### src/rtl/timer_alarm_pkg.sv
// Shared definitions for the timer alarm stage: register offsets, ACTRL bit
// positions and the alarm FSM state type.
package timer_alarm_pkg;

  localparam logic [15:0] OFF_ALARMLO  = 16'hF040;
  localparam logic [15:0] OFF_ALARMHI  = 16'hF044;
  localparam logic [15:0] OFF_ACTRL    = 16'hF048;
  localparam logic [15:0] OFF_INT_RAW  = 16'hF04C;
  localparam logic [15:0] OFF_INT_ST   = 16'hF050;
  localparam logic [15:0] OFF_INT_CLR  = 16'hF054;
  localparam logic [15:0] OFF_PERIODLO = 16'hF058;
  localparam logic [15:0] OFF_PERIODHI = 16'hF05C;

  localparam int unsigned ACTRL_ALARM_EN    = 0;
  localparam int unsigned ACTRL_INT_ENA     = 1;
  localparam int unsigned ACTRL_AUTO_RELOAD = 2;

  typedef enum logic [1:0] {
    DISARMED = 2'd0,
    ARMED    = 2'd1,
    FIRED    = 2'd2
  } alarm_state_t;

endpackage

### src/rtl/timer_alarm_cmp.sv
// Direction-aware unsigned comparator: flags when the live count has reached
// the alarm in the direction the timer is counting.
module timer_alarm_cmp #(
  parameter int unsigned CNT_W = 64
) (
  input  logic [CNT_W-1:0] count_i,
  input  logic [CNT_W-1:0] alarm_i,
  input  logic             up_i,
  input  logic             en_i,
  output logic             hit_o
);

  always_comb begin
    hit_o = en_i & (up_i ? (count_i >= alarm_i) : (count_i <= alarm_i));
  end

endmodule

### src/rtl/timer_alarm.sv
// Alarm/interrupt stage behind the MMIO timer. Optional auto-reload period
// registers are built when TIMER_ALARM_PERIODIC_EN is defined.
module timer_alarm
  import timer_alarm_pkg::*;
#(
  parameter logic [15:0] BASE_HI = 16'h3FF5,
  parameter int unsigned CNT_W   = 64
) (
  input  logic             clk,
  input  logic             rst,
  input  logic [31:0]      addr_in,
  input  logic [31:0]      data_in,
  input  logic             wr_in,
  input  logic             rd_in,
  output logic             rd_valid_out,
  output logic [31:0]      data_out,
  input  logic [CNT_W-1:0] count_in,
  input  logic             count_up_in,
  input  logic             count_en_in,
  output logic             irq_out
);

  alarm_state_t     state_q;
  logic [CNT_W-1:0] alarm_q, alarm_d;
  logic             int_ena_q;
  logic             int_raw_q;
  logic             rd_valid_q;
  logic [31:0]      data_out_q;

  logic             page_hit;
  logic [15:0]      offset;
  logic             wr_hit, rd_hit;
  logic             actrl_wr, clr_wr;
  logic             hit, fire, auto_reload;
  logic [31:0]      rdata;

`ifdef TIMER_ALARM_PERIODIC_EN
  logic [CNT_W-1:0] period_q;
  logic             auto_reload_q;
  logic [CNT_W-1:0] reload_val;
`endif

  timer_alarm_cmp #(
    .CNT_W(CNT_W)
  ) u_cmp (
    .count_i(count_in),
    .alarm_i(alarm_q),
    .up_i   (count_up_in),
    .en_i   (count_en_in),
    .hit_o  (hit)
  );

  always_comb begin
    page_hit = (addr_in[31:16] == BASE_HI);
    offset   = addr_in[15:0];
    wr_hit   = wr_in & page_hit;
    rd_hit   = rd_in & page_hit;
    actrl_wr = wr_hit & (offset == OFF_ACTRL);
    clr_wr   = wr_hit & (offset == OFF_INT_CLR) & data_in[0];
    fire     = hit & (state_q == ARMED);
  end

`ifdef TIMER_ALARM_PERIODIC_EN
  always_comb begin
    auto_reload = auto_reload_q;
    reload_val  = count_up_in ? (alarm_q + period_q) : (alarm_q - period_q);
  end
`else
  always_comb begin
    auto_reload = 1'b0;
  end
`endif

  // Reload first so a same-cycle software write to either half takes priority.
  always_comb begin
    alarm_d = alarm_q;
`ifdef TIMER_ALARM_PERIODIC_EN
    if (fire && auto_reload) alarm_d = reload_val;
`endif
    if (wr_hit && offset == OFF_ALARMLO) alarm_d[31:0]  = data_in;
    if (wr_hit && offset == OFF_ALARMHI) alarm_d[63:32] = data_in;
  end

  always_comb begin
    rdata = '0;
    case (offset)
      OFF_ALARMLO: rdata = alarm_q[31:0];
      OFF_ALARMHI: rdata = alarm_q[63:32];
      OFF_ACTRL: begin
        rdata[ACTRL_ALARM_EN] = (state_q == ARMED);
        rdata[ACTRL_INT_ENA]  = int_ena_q;
`ifdef TIMER_ALARM_PERIODIC_EN
        rdata[ACTRL_AUTO_RELOAD] = auto_reload_q;
`endif
      end
      OFF_INT_RAW: rdata[0] = int_raw_q;
      OFF_INT_ST:  rdata[0] = int_raw_q & int_ena_q;
`ifdef TIMER_ALARM_PERIODIC_EN
      OFF_PERIODLO: rdata = period_q[31:0];
      OFF_PERIODHI: rdata = period_q[63:32];
`endif
      default: rdata = '0;
    endcase
  end

  // ALARM_EN is not a separate flop: it reads as 1 exactly while ARMED.
  always_ff @(posedge clk or negedge rst) begin
    if (!rst) begin
      state_q    <= DISARMED;
      alarm_q    <= '0;
      int_ena_q  <= 1'b0;
      int_raw_q  <= 1'b0;
      rd_valid_q <= 1'b0;
      data_out_q <= '0;
`ifdef TIMER_ALARM_PERIODIC_EN
      period_q      <= '0;
      auto_reload_q <= 1'b0;
`endif
    end else begin
      alarm_q <= alarm_d;

      if (actrl_wr) begin
        state_q   <= data_in[ACTRL_ALARM_EN] ? ARMED : DISARMED;
        int_ena_q <= data_in[ACTRL_INT_ENA];
`ifdef TIMER_ALARM_PERIODIC_EN
        auto_reload_q <= data_in[ACTRL_AUTO_RELOAD];
`endif
      end else if (fire && !auto_reload) begin
        state_q <= FIRED;
      end

      // A new hit beats a simultaneous clear.
      if (fire) begin
        int_raw_q <= 1'b1;
      end else if (clr_wr) begin
        int_raw_q <= 1'b0;
      end

`ifdef TIMER_ALARM_PERIODIC_EN
      if (wr_hit && offset == OFF_PERIODLO) period_q[31:0]  <= data_in;
      if (wr_hit && offset == OFF_PERIODHI) period_q[63:32] <= data_in;
`endif

      rd_valid_q <= rd_hit;
      if (rd_hit) data_out_q <= rdata;
    end
  end

  assign rd_valid_out = rd_valid_q;
  assign data_out     = data_out_q;
  assign irq_out      = int_raw_q & int_ena_q;

endmodule

### config.mk
export PLATFORM = asap7
export DESIGN_NAME = timer_alarm
export DESIGN_NICKNAME = d
export VERILOG_FILES = /design/src/rtl/timer_alarm_pkg.sv /design/src/rtl/timer_alarm_cmp.sv /design/src/rtl/timer_alarm.sv
export SDC_FILE = /design/constraint.sdc
export NUM_CORES = 1
export LEC_CHECK = 0
export ABC_AREA = 0
export BUFFER_PORTS_ARGS = -buffer_cell BUFx2_ASAP7_75t_R
export CAP_MARGIN = 20
export CORE_UTILIZATION = 50
export CORNER = BC
export CTS_BUF_LIST = BUFx16f_ASAP7_75t_R
export DETAILED_ROUTE_END_ITERATION = 7
export PLACE_DENSITY_LB_ADDON = 0.12
export SYNTH_ARGS = -nofsm -noshare
export SYNTH_HDL_FRONTEND = slang
export SYNTH_SLANG_ARGS = --single-unit
### constraint.sdc
# times in ps, capacitances in fF
create_clock -name clk -period 230 [get_ports clk]
set_input_delay 11.5 -clock clk [delete_from_list [all_inputs] [get_ports clk]]
set_output_delay 11.5 -clock clk [all_outputs]
set_load 0.5 [all_outputs]
==> metrics.csv, run 1 <==
metric,value,unit
status,finished with violations,
violations,setup timing,
detail-route-antenna-nets,0,
initialDrtViolationCount,174,
switching_share,26.0,%
max_slew_margin,60.6,%
place.gp.congestion,0.618,
ys_seq_elements,101,
grt_pass1_wl,3620,um
wl_per_cell,2.03,um
start_util,51.2,%
worst_pin_slew,126,ps
io_buffer_count,167,
p_leak,83.1,nW
clkPwrFrac,46.5,%
dp_slack,-26.2,ps
worst_ep_required_time,253,ps
critPathBufInv,0,
crit_start,alarm_q[60]$_DFFE_PN0P_,
fin_crit_sh,112,%
hpwlAfterDp,1820,um
clock_path_buffers,2,
r2r_start,alarm_q[60]$_DFFE_PN0P_,
comb_power_share,12.8,%
viasPerCell,6.84,
finalNetCount,1154,
path_clk_slew,10,ps
fp.dieW,15.5,um
maxCapViolations,0,
use_m3,24.8,%
p_per_area,11200,mW/mm^2
endpoint_kind,flip-flop,
grt_max_degree,34,
use_m2,24.5,%
r2r_cells,9,
p_seq_share,40.7,%
crit_path_start_kind,flip-flop,
wl,2290,um
rsz0062_at_grt,yes,
clock_latency,40,ps
synth_area,91.1,um^2
critical_path_depth,9,
vias,7679,
post-cts-setup-buffer-count,0,
ir_worst_vdd,5.09,mV
grt_pass1_vias,7539,
cpLargestDelayFamily,simple AND/OR/NAND/NOR gates,
internal-power,1.02,mW
grt_busiest_layer,M3,
final_common_cell,BUFx2,
setup_viol,3,
rows,49,
use_m4,2.74,%
overflow,0,
dieArea,240,um^2
antenna_cells,0,
timing.fmax,3870,MHz
htree_levels,3,
clkSinkCount,101,
worst_slack,-28.7,ps
track_usage,11.6,%
first_pass_iters,4,
hold_class,in -> reg,
yosys_warnings,1,
regToRegSetupSlack,-29,ps
cts_buffers,9,
die_y,15.5,um
synthToLayoutAreaGrowth,36.3,%
synth.distinct_cells,40,
p_switching,0.360,mW
drive_above_1_share,45.3,%
final_max_slew_viol_count,0,
critPathCapture,state_q[1]$_DFFE_PN0P_,
min_period,259,ps
crit_arrival,281,ps
drcViolationCount,0,
avgSynthCellArea,0.146,um^2
final_cell_mix,"227 x BUFx2, 101 x DFFASRHQNx1, 101 x TIEHIx1",
coreArea,178,um^2
skew,4.07,ps
critPathMaxFanout,3,
boundaryPins,168,
seq_area_frac_synth,42.0,%
crit_path_max_incr_delay,44,ps
path_cells,"XNOR2x2, OR5x1, NOR3x1, AND5x2, AND3x1, AOI221x1, AND2x2, AO211x2, AOI21x1",
synthCells,622,
cts-root-buf,BUFx16f,
finalHoldViolCount,0,
cp_slowest_cell,DFFASRHQNx1,
cts_tree,done,
regToRegEndpoint,state_q[1]$_DFFE_PN0P_,
setup_tns,-83.1,ps
critPathKind,reg -> reg,
hold_depth,3,
[cell type report]
cell class	instances	area (um^2)
inverter	53	2.32
tap	98	2.86
tie	101	4.42
sequential	101	38.3
clock inverter	7	0.510
multi-input combinational	440	48.1
fill	975	53.8
timing repair buffer	314	24.7
clock buffer	9	2.89
[state kept, by name, indices dropped and copies added (netlist names)]
register,cells
alarm_q,64
data_out,32
int_ena_q,1
int_raw_q,1
rd_valid_out,1
state_q,2
[power by group through the flow]
stage	logic [mW]	registers, mW	clock network, mW
final	0.177	0.563	0.644
after global placement	0.152	0.575	0
after detailed placement	0.154	0.575	0
after floorplan	0.0603	0.575	0
after CTS	0.176	0.564	0.647
after global routing	0.186	0.562	0.665
[stage by stage]
step	hold WS (ps)	cell area, um^2	cells	power [mW]	util, %
finish	0.955	124	1123	1.38	69.8
global route	0.0215	124	1123	1.41	69.8
CTS	0.105	124	1122	1.39	69.7
detailed placement	28.0	116	1047	0.729	65.4
global placement	28.0	116	1047	0.727	65.4
floorplan	-5.40	95.5	722	0.635	-
[synthesized netlist by cell type, drive strengths merged]
master | instances | area, um^2
DFFASRHQN | 101 | 38.3
OA211 | 47 | 5.48
NOR2 | 78 | 6.94
AOI22 | 4 | 0.583
OA21 | 6 | 0.612
OR5 | 3 | 0.350
NAND2 | 10 | 0.875
XOR2 | 29 | 4.65
NAND3 | 1 | 0.160
XNOR2 | 12 | 1.94
NOR3 | 2 | 0.321
OA22 | 2 | 0.292
AND3 | 3 | 0.262
OR3 | 34 | 2.97
OR2 | 16 | 1.49
MAJ | 6 | 0.787
AO211 | 2 | 0.467
AND4 | 10 | 1.02
AND2 | 11 | 0.962
OR4 | 7 | 0.714
AO22 | 17 | 2.25
AOI21 | 38 | 4.43
TIEHI | 1 | 0.0437
OAI21 | 4 | 0.467
AO32 | 2 | 0.233
OAI22 | 1 | 0.146
BUF | 27 | 2.35
AND5 | 8 | 1.28
INV | 53 | 2.32
AO221 | 7 | 1.02
AOI221 | 1 | 0.204
AO21 | 76 | 6.65
AOI211 | 3 | 0.525
[layer usage]
layer | wire (um) | vias up
M4 | 230 | 126
M5 | 139 | 0
M3 | 1160 | 541
M6 | 0 | 0
M7 | 0 | -
M1 | - | 2900
M2 | 756 | 4112
[how the worst min path moves through the flow]
stage	to	slack [ps]	startpoint
after detailed placement	alarm_q[16]$_DFFE_PN0P_	28	data_in[16]
after global placement	alarm_q[16]$_DFFE_PN0P_	28	data_in[16]
final	alarm_q[61]$_DFFE_PN0P_	1	data_in[29]
after CTS	alarm_q[39]$_DFFE_PN0P_	0.1	data_in[7]
after global routing	alarm_q[61]$_DFFE_PN0P_	0.02	data_in[29]
after floorplan	alarm_q[0]$_DFFE_PN0P_	-5	rst
[cell families (layout without fill, tap and decap cells)]
family / Yosys count / after routing / synth area share [%]
flip-flops: 101 / 101 / 42.0
other: 1 / 101 / 0.0480
AND/OR/NAND/NOR: 183 / 183 / 19.0
AO/OA/AOI/OAI: 210 / 210 / 25.6
XOR/XNOR: 41 / 41 / 7.24
adder cells (fa/ha/maj): 6 / 6 / 0.864
buffers and inverters: 80 / 383 / 5.12
[tightest hold or removal path: cells and delay by family]
family / cells / cell delay, ps
buffers and inverters: 2 / 24
AO/OA/AOI/OAI: 1 / 15
[repair_timing]
| action | CTS | global route |
|---|---|---|
| cloned | 0 | 0 |
| gates resized for setup | 0 | 0 |
| endpoints found under the setup margin | 3 | 3 |
| pin swaps | 6 | 1 |
| hold buffers | 59 | 1 |
| hold endpoints to repair | 83 | 1 |
Power figures use the tool's default switching activity.
==> run 2, diff against run 1 <==
--- a/config.mk
+++ b/config.mk
@@ -5,10 +5,10 @@
 export SDC_FILE = /design/constraint.sdc
 export NUM_CORES = 1
 export LEC_CHECK = 0
-export ABC_AREA = 0
+export ABC_AREA = 1
 export BUFFER_PORTS_ARGS = -buffer_cell BUFx2_ASAP7_75t_R
 export CAP_MARGIN = 20
-export CORE_UTILIZATION = 50
+export CORE_UTILIZATION = 52
 export CORNER = BC
 export CTS_BUF_LIST = BUFx16f_ASAP7_75t_R
 export DETAILED_ROUTE_END_ITERATION = 7
==> metrics.csv, run 2 <==
metric,value,unit,change
overflow,0,,unchanged
cts_resized,0,,unchanged
cp_slowest_cell,DFFASRHQNx1,,
grt_pass1_vias,8208,,+8.9%
clock_path_buffers,2,,unchanged
hold_depth,3,,unchanged
worst_pin_slew,71.4,ps,-54.6 ps
place.gp.congestion,0.583,,-5.6%
ys_seq_elements,101,,unchanged
cts_buffers,9,,unchanged
skew,4.33,ps,+0.255 ps
min_period,225,ps,-34.1 ps
hold_class,in -> reg,,
coreArea,208,um^2,+17%
max_slew_margin,77.7,%,+17 points
stdcell_area,141,um^2,+14%
grt_max_degree,38,,+12%
finalNetCount,1378,,+19%
critPathMaxFanout,5,,+2
rows,53,,+8.2%
p_per_area,9650,mW/mm^2,-13%
crit_path_max_incr_delay,54,ps,+11 ps
regMostFlops,alarm_q,,
placed_area,133,um^2,+14%
p_leak,91.6,nW,+10%
final_common_cell,BUFx2,,
r2r_start,alarm_q[58]$_DFFE_PN0P_,,
synth.top_cells.by_area,"DFFASRHQNx1 35%, NOR2x1 10%, INVx1 6.5%",,
detail-route-antenna-nets,0,,unchanged
synth_top_area_share,34.7,%,-7.3 points
worst_slack,5.40,ps,+34.1 ps
nFillCells,1173,,+20%
drcViolationCount,0,,unchanged
worst_ep_required_time,253,ps,about the same
worstHoldStart,data_in[20],,
wl,2340,um,+2.3%
wl_m3,1100,um,-4.7%
clock_latency,40,ps,about the same
wl_m2,884,um,+17%
synthArstFlopShare,100,%,unchanged
dp_slack,5.06,ps,+31.2 ps
yosys_warnings,1,,unchanged
regToRegEndpoint,state_q[1]$_DFFE_PN0P_,,
synthTopCellsByCount,"165 x INVx1, 126 x NOR2x1, 101 x DFFASRHQNx1",,
track_usage,10.5,%,-1.1 points
synth.distinct_cells,40,,unchanged
yosys_most_used_dff,DFFASRHQNx1,,
synthToLayoutAreaGrowth,28.2,%,
synthCells,859,,+38%
yosys.cell_count.top_type,INVx1,,
vias,8549,,+11%
ir_worst_vdd,4.91,mV,-3.5%
antenna_cells,0,,unchanged
fin_cells,1354,,+21%
grt_pass1_wl,3780,um,+4.3%
hold_slack,1.89,ps,+0.933 ps
crit_arrival,247,ps,-34 ps
hpwlAfterDp,1820,um,about the same
finalHoldViolCount,0,,unchanged
io_buffer_count,167,,unchanged
endpoint_kind,flip-flop,,
drive_above_1_share,41.3,%,-4.0 points
first_pass_iters,4,,unchanged
dieArea,274,um^2,+14%
final_cell_mix,"234 x BUFx2, 165 x INVx1, 126 x NOR2x1",,
synth_area,110,um^2,+21%
critPathKind,reg -> reg,,
setup_viol,0,,-3
cpLargestDelayFamily,simple AND/OR/NAND/NOR gates,,
r2r_cells,11,,+2
avgSynthCellArea,0.128,um^2,-12%
place_inst,1266,,+21%
cts-root-buf,BUFx16f,,
highest_layer,M5,,
viasPerCell,6.31,,-7.7%
m4WireLength,241,um,+4.8%
initialDrtViolationCount,115,,-34%
critPathBufInv,0,,unchanged
timing.fmax,4450,MHz,+15%
seq_area_frac_synth,34.7,%,-7.3 points
final_max_slew_viol_count,0,,unchanged
clkSinkCount,101,,unchanged
status,completed,,
regToRegSetupSlack,5,ps,+34 ps
fp.dieW,16.6,um,+6.9%
wl_per_cell,1.73,um,-15%
die_y,16.6,um,+6.9%
fin_crit_sh,97.7,%,-15 points
boundaryPins,168,,unchanged
rsz0062_at_grt,yes,,
cts_tree,done,,
largest_reg_flops,64,,unchanged
yosysTopAreaCell,DFFASRHQNx1,,
maxCapViolations,0,,unchanged
htree_levels,3,,unchanged
crit_path_start_kind,flip-flop,,
path_cells,"XOR2x2, NAND2x1, NOR2x1, NAND2x2, NOR3x1, NAND2x1, NOR2x1, NOR2x1, AO21x1, NAND2x2, AOI21x1",,
path_clk_slew,11,ps,about the same
whs_endpoint,alarm_q[20]$_DFFE_PN0P_,,
cp_common_cell,NOR2x1,,
start_util,53.1,%,+1.9 points
## run 2: where the power goes
group	leakage [nW]	switching [mW]	internal [mW]
sequential	12.1	0.0000428	0.497
clock	3.28	0.278	0.370
combinational	76.2	0.114	0.107
## run 2: cell type report
cell class	count	area [um^2]	area share, %
clock buffer	9	2.89	2.04
inverter	168	7.41	5.24
tap	106	3.09	2.19
clock inverter	6	0.481	0.340
sequential	101	38.3	27.1
timing repair buffer	302	23.4	16.6
multi-input combinational	561	61.4	43.4
tie	101	4.42	3.12
## run 2: worst min-delay path: cells and delay by family
family	cells	cell delay, ps
compound gates	1	16
buf+inv	2	23
## run 2: timing repair
item	CTS	global route
endpoints found under the setup margin	0	3
setup buffers	0	6
hold buffers	66	1
hold endpoints to repair	87	1
## run 2: per-stage QoR
step                      TNS [ps]  utilization (%)  power [mW]
after CTS                        0             67.7        1.37
after global routing         -6.77             68.0        1.40
after detailed placement         0             63.8       0.703
after floorplan                  0                -       0.608
after global placement           0             63.8       0.702
final                            0             68.0        1.37
## run 2: routing by layer
metal,vias to the layer above,track usage [%]
M7,-,0
M4,106,2.72
M1,3400,-
M3,490,20.3
M2,4553,24.8
M5,0,3.71
M6,0,0
## run 2: cell families after synthesis
kind of cell	after synthesis	share of synthesized area (%)
compound gates	205	20.8
other cells	1	0.0397
simple gates	276	23.7
buf+inv	196	9.56
flops	101	34.7
xor+xnor	63	9.16
fa+ha+maj	17	2.02
## run 2: worst max path at each step
stage                                 start                endpoint  slack [ps]  cells past startpoint
floorplan           alarm_q[54]$_DFFE_PN0P_  state_q[1]$_DFFE_PN0P_           6                     11
global placement    alarm_q[51]$_DFFE_PN0P_  state_q[1]$_DFFE_PN0P_           9                     11
detailed placement  alarm_q[51]$_DFFE_PN0P_  state_q[1]$_DFFE_PN0P_           5                     11
CTS                 alarm_q[51]$_DFFE_PN0P_  state_q[1]$_DFFE_PN0P_           3                     11
global route        alarm_q[57]$_DFFE_PN0P_  state_q[1]$_DFFE_PN0P_          -3                     12
finish              alarm_q[58]$_DFFE_PN0P_  state_q[1]$_DFFE_PN0P_           5                     11
==> run 3, diff against run 2 <==
--- a/config.mk
+++ b/config.mk
@@ -8,7 +8,7 @@
 export ABC_AREA = 1
 export BUFFER_PORTS_ARGS = -buffer_cell BUFx2_ASAP7_75t_R
 export CAP_MARGIN = 20
-export CORE_UTILIZATION = 52
+export CORE_UTILIZATION = 62
 export CORNER = BC
 export CTS_BUF_LIST = BUFx16f_ASAP7_75t_R
 export DETAILED_ROUTE_END_ITERATION = 7
==> constraint.sdc (replaced) <==
# times in ps, capacitances in fF
create_clock -name clk -period 277 [get_ports clk]
set_input_delay 13.85 -clock clk [delete_from_list [all_inputs] [get_ports clk]]
set_output_delay 13.85 -clock clk [all_outputs]
set_load 0.5 [all_outputs]
==> metrics.csv, run 3 (synthesis results as in run 2) <==
metric,value,unit,change
final_common_cell,BUFx2,,
wl_m3,1070,um,-3.1%
htree_levels,3,,unchanged
worst_pin_slew,106,ps,+34.4 ps
first_pass_iters,4,,unchanged
ir_worst_vdd,4.24,mV,-14%
dieArea,235,um^2,-14%
clock_latency,39,ps,about the same
place_inst,1208,,-4.6%
initialDrtViolationCount,143,,+24%
status,completed,,
timing.fmax,4100,MHz,-7.9%
track_usage,11.6,%,+1.1 points
final_cell_mix,"215 x BUFx2, 166 x INVx1, 126 x NOR2x1",,
die_y,15.3,um,-7.4%
m4WireLength,286,um,+19%
worst_ep_required_time,299,ps,+46 ps
wl_m2,753,um,-15%
hpwlAfterDp,1720,um,-5.3%
stdcell_area,135,um^2,-4.4%
cts_tree,done,,
coreArea,176,um^2,-15%
cts_buffers,9,,unchanged
fin_crit_sh,88.0,%,-9.6 points
drcViolationCount,0,,unchanged
largest_reg_flops,64,,unchanged
max_slew_margin,66.9,%,-11 points
setup_tns,0,ps,unchanged
setup_viol,0,,unchanged
fin_cells,1272,,-6.1%
critPathKind,reg -> reg,,
worst_slack,33.2,ps,+27.8 ps
grt_pass1_vias,7796,,-5.0%
detail-route-antenna-nets,0,,unchanged
wl_per_cell,1.72,um,-0.20%
utilization,76.9,%,+8.9 points
regMostFlops,alarm_q,,
highest_layer,M5,,
clkSinkCount,101,,unchanged
hold_slack,1.25,ps,-0.643 ps
drive_above_1_share,37.5,%,-3.8 points
dp_slack,38.6,ps,+33.5 ps
rows,49,,-7.5%
placed_area,128,um^2,-3.5%
antenna_cells,0,,unchanged
fp.dieW,15.3,um,-7.4%
critPathMaxFanout,5,,unchanged
power,1.14,mW,-17%
cts_resized,0,,unchanged
grt_pass1_wl,3490,um,-7.7%
final_max_slew_viol_count,0,,unchanged
crit_path_start_kind,flip-flop,,
skew,4.51,ps,+0.177 ps
maxCapViolations,0,,unchanged
start_util,62.8,%,+9.7 points
vias,8286,,-3.1%
grt_max_degree,44,,+16%
place.gp.congestion,0.580,,-0.63%
hold_class,in -> reg,,
p_per_area,8410,mW/mm^2,-13%
clock_path_buffers,2,,unchanged
overflow,0,,unchanged
p_leak,84.8,nW,-7.4%
boundaryPins,168,,unchanged
viasPerCell,6.51,,+3.2%
min_period,244,ps,+19.2 ps
synthToLayoutAreaGrowth,22.6,%,
cts-root-buf,BUFx16f,,
wl,2190,um,-6.2%
io_buffer_count,167,,unchanged
rsz0062_at_grt,no,,
path_clk_slew,12,ps,+2 ps
finalHoldViolCount,0,,unchanged
finalNetCount,1303,,-5.4%
endpoint_kind,flip-flop,,
crit_arrival,266,ps,+19 ps
run 3: changes by cell type in the layout (fill, tap and decap cells not counted):
cell,delta
CKINVDCx5p33,+1
INVx1,+1
BUFx2,-19
INVx3,-1
BUFx3,-55
BUFx6f,-1
INVx2,-1
INVx4,+1
run 3: worst max-delay path, cell delays in order, from the launching register on:
cell	delay [ps]
DFFASRHQNx1	57
XOR2x2	29
NAND2x1	15
NOR2x2	15
NAND2x2	17
NOR3x1	17
NAND2x1	12
NOR2x1	11
NOR2x1	12
AO21x1	20
NAND2x2	9
AOI21x1	10
run 3: routing by layer:
metal | vias to the layer above | GRT usage [%]
M6 | 0 | 0
M5 | 0 | 3.17
M3 | 560 | 23.8
M1 | 3251 | -
M7 | - | 0
M4 | 100 | 3.46
M2 | 4375 | 26.1
run 3: area by class of cell:
| type | count | area [um^2] |
|---|---|---|
| multi-input cells | 561 | 61.4 |
| tie cells | 101 | 4.42 |
| fillers | 944 | 40.6 |
| inverters | 168 | 7.41 |
| clock inverters | 7 | 0.802 |
| flip-flops and latches | 101 | 38.3 |
| clock buffers | 9 | 2.89 |
| repair buffers | 227 | 17.1 |
| well taps | 98 | 2.86 |
run 3: final timing paths:
check,from,end,slack [ps],cells past startpoint
worst min-delay path,data_in[9],alarm_q[41]$_DFFE_PN0P_,1,3
min in group asynchronous,rst,data_out[21]$_DFFE_PN0P_,9,3
worst max-delay path,alarm_q[62]$_DFFE_PN0P_,state_q[1]$_DFFE_PN0P_,33,11
worst max register to register,alarm_q[62]$_DFFE_PN0P_,state_q[1]$_DFFE_PN0P_,33,11
worst min register to register,data_out[0]$_DFFE_PN0P_,data_out[0]$_DFFE_PN0P_,40,1
max in group asynchronous,rst,data_out[2]$_DFFE_PN0P_,194,4
run 3: repair_timing:
item	in CTS	in global routing
setup buffers	0	0
endpoints found under the hold margin	94	1
hold buffers	47	1
run 3: power by group:
| group | internal, mW | switching (mW) | total, mW |
|---|---|---|---|
| Clock | 0.310 | 0.237 | 0.547 |
| Combinational | 0.0841 | 0.0926 | 0.177 |
| Sequential | 0.412 | 0.0000365 | 0.413 |
| Total | 0.807 | 0.329 | 1.14 |
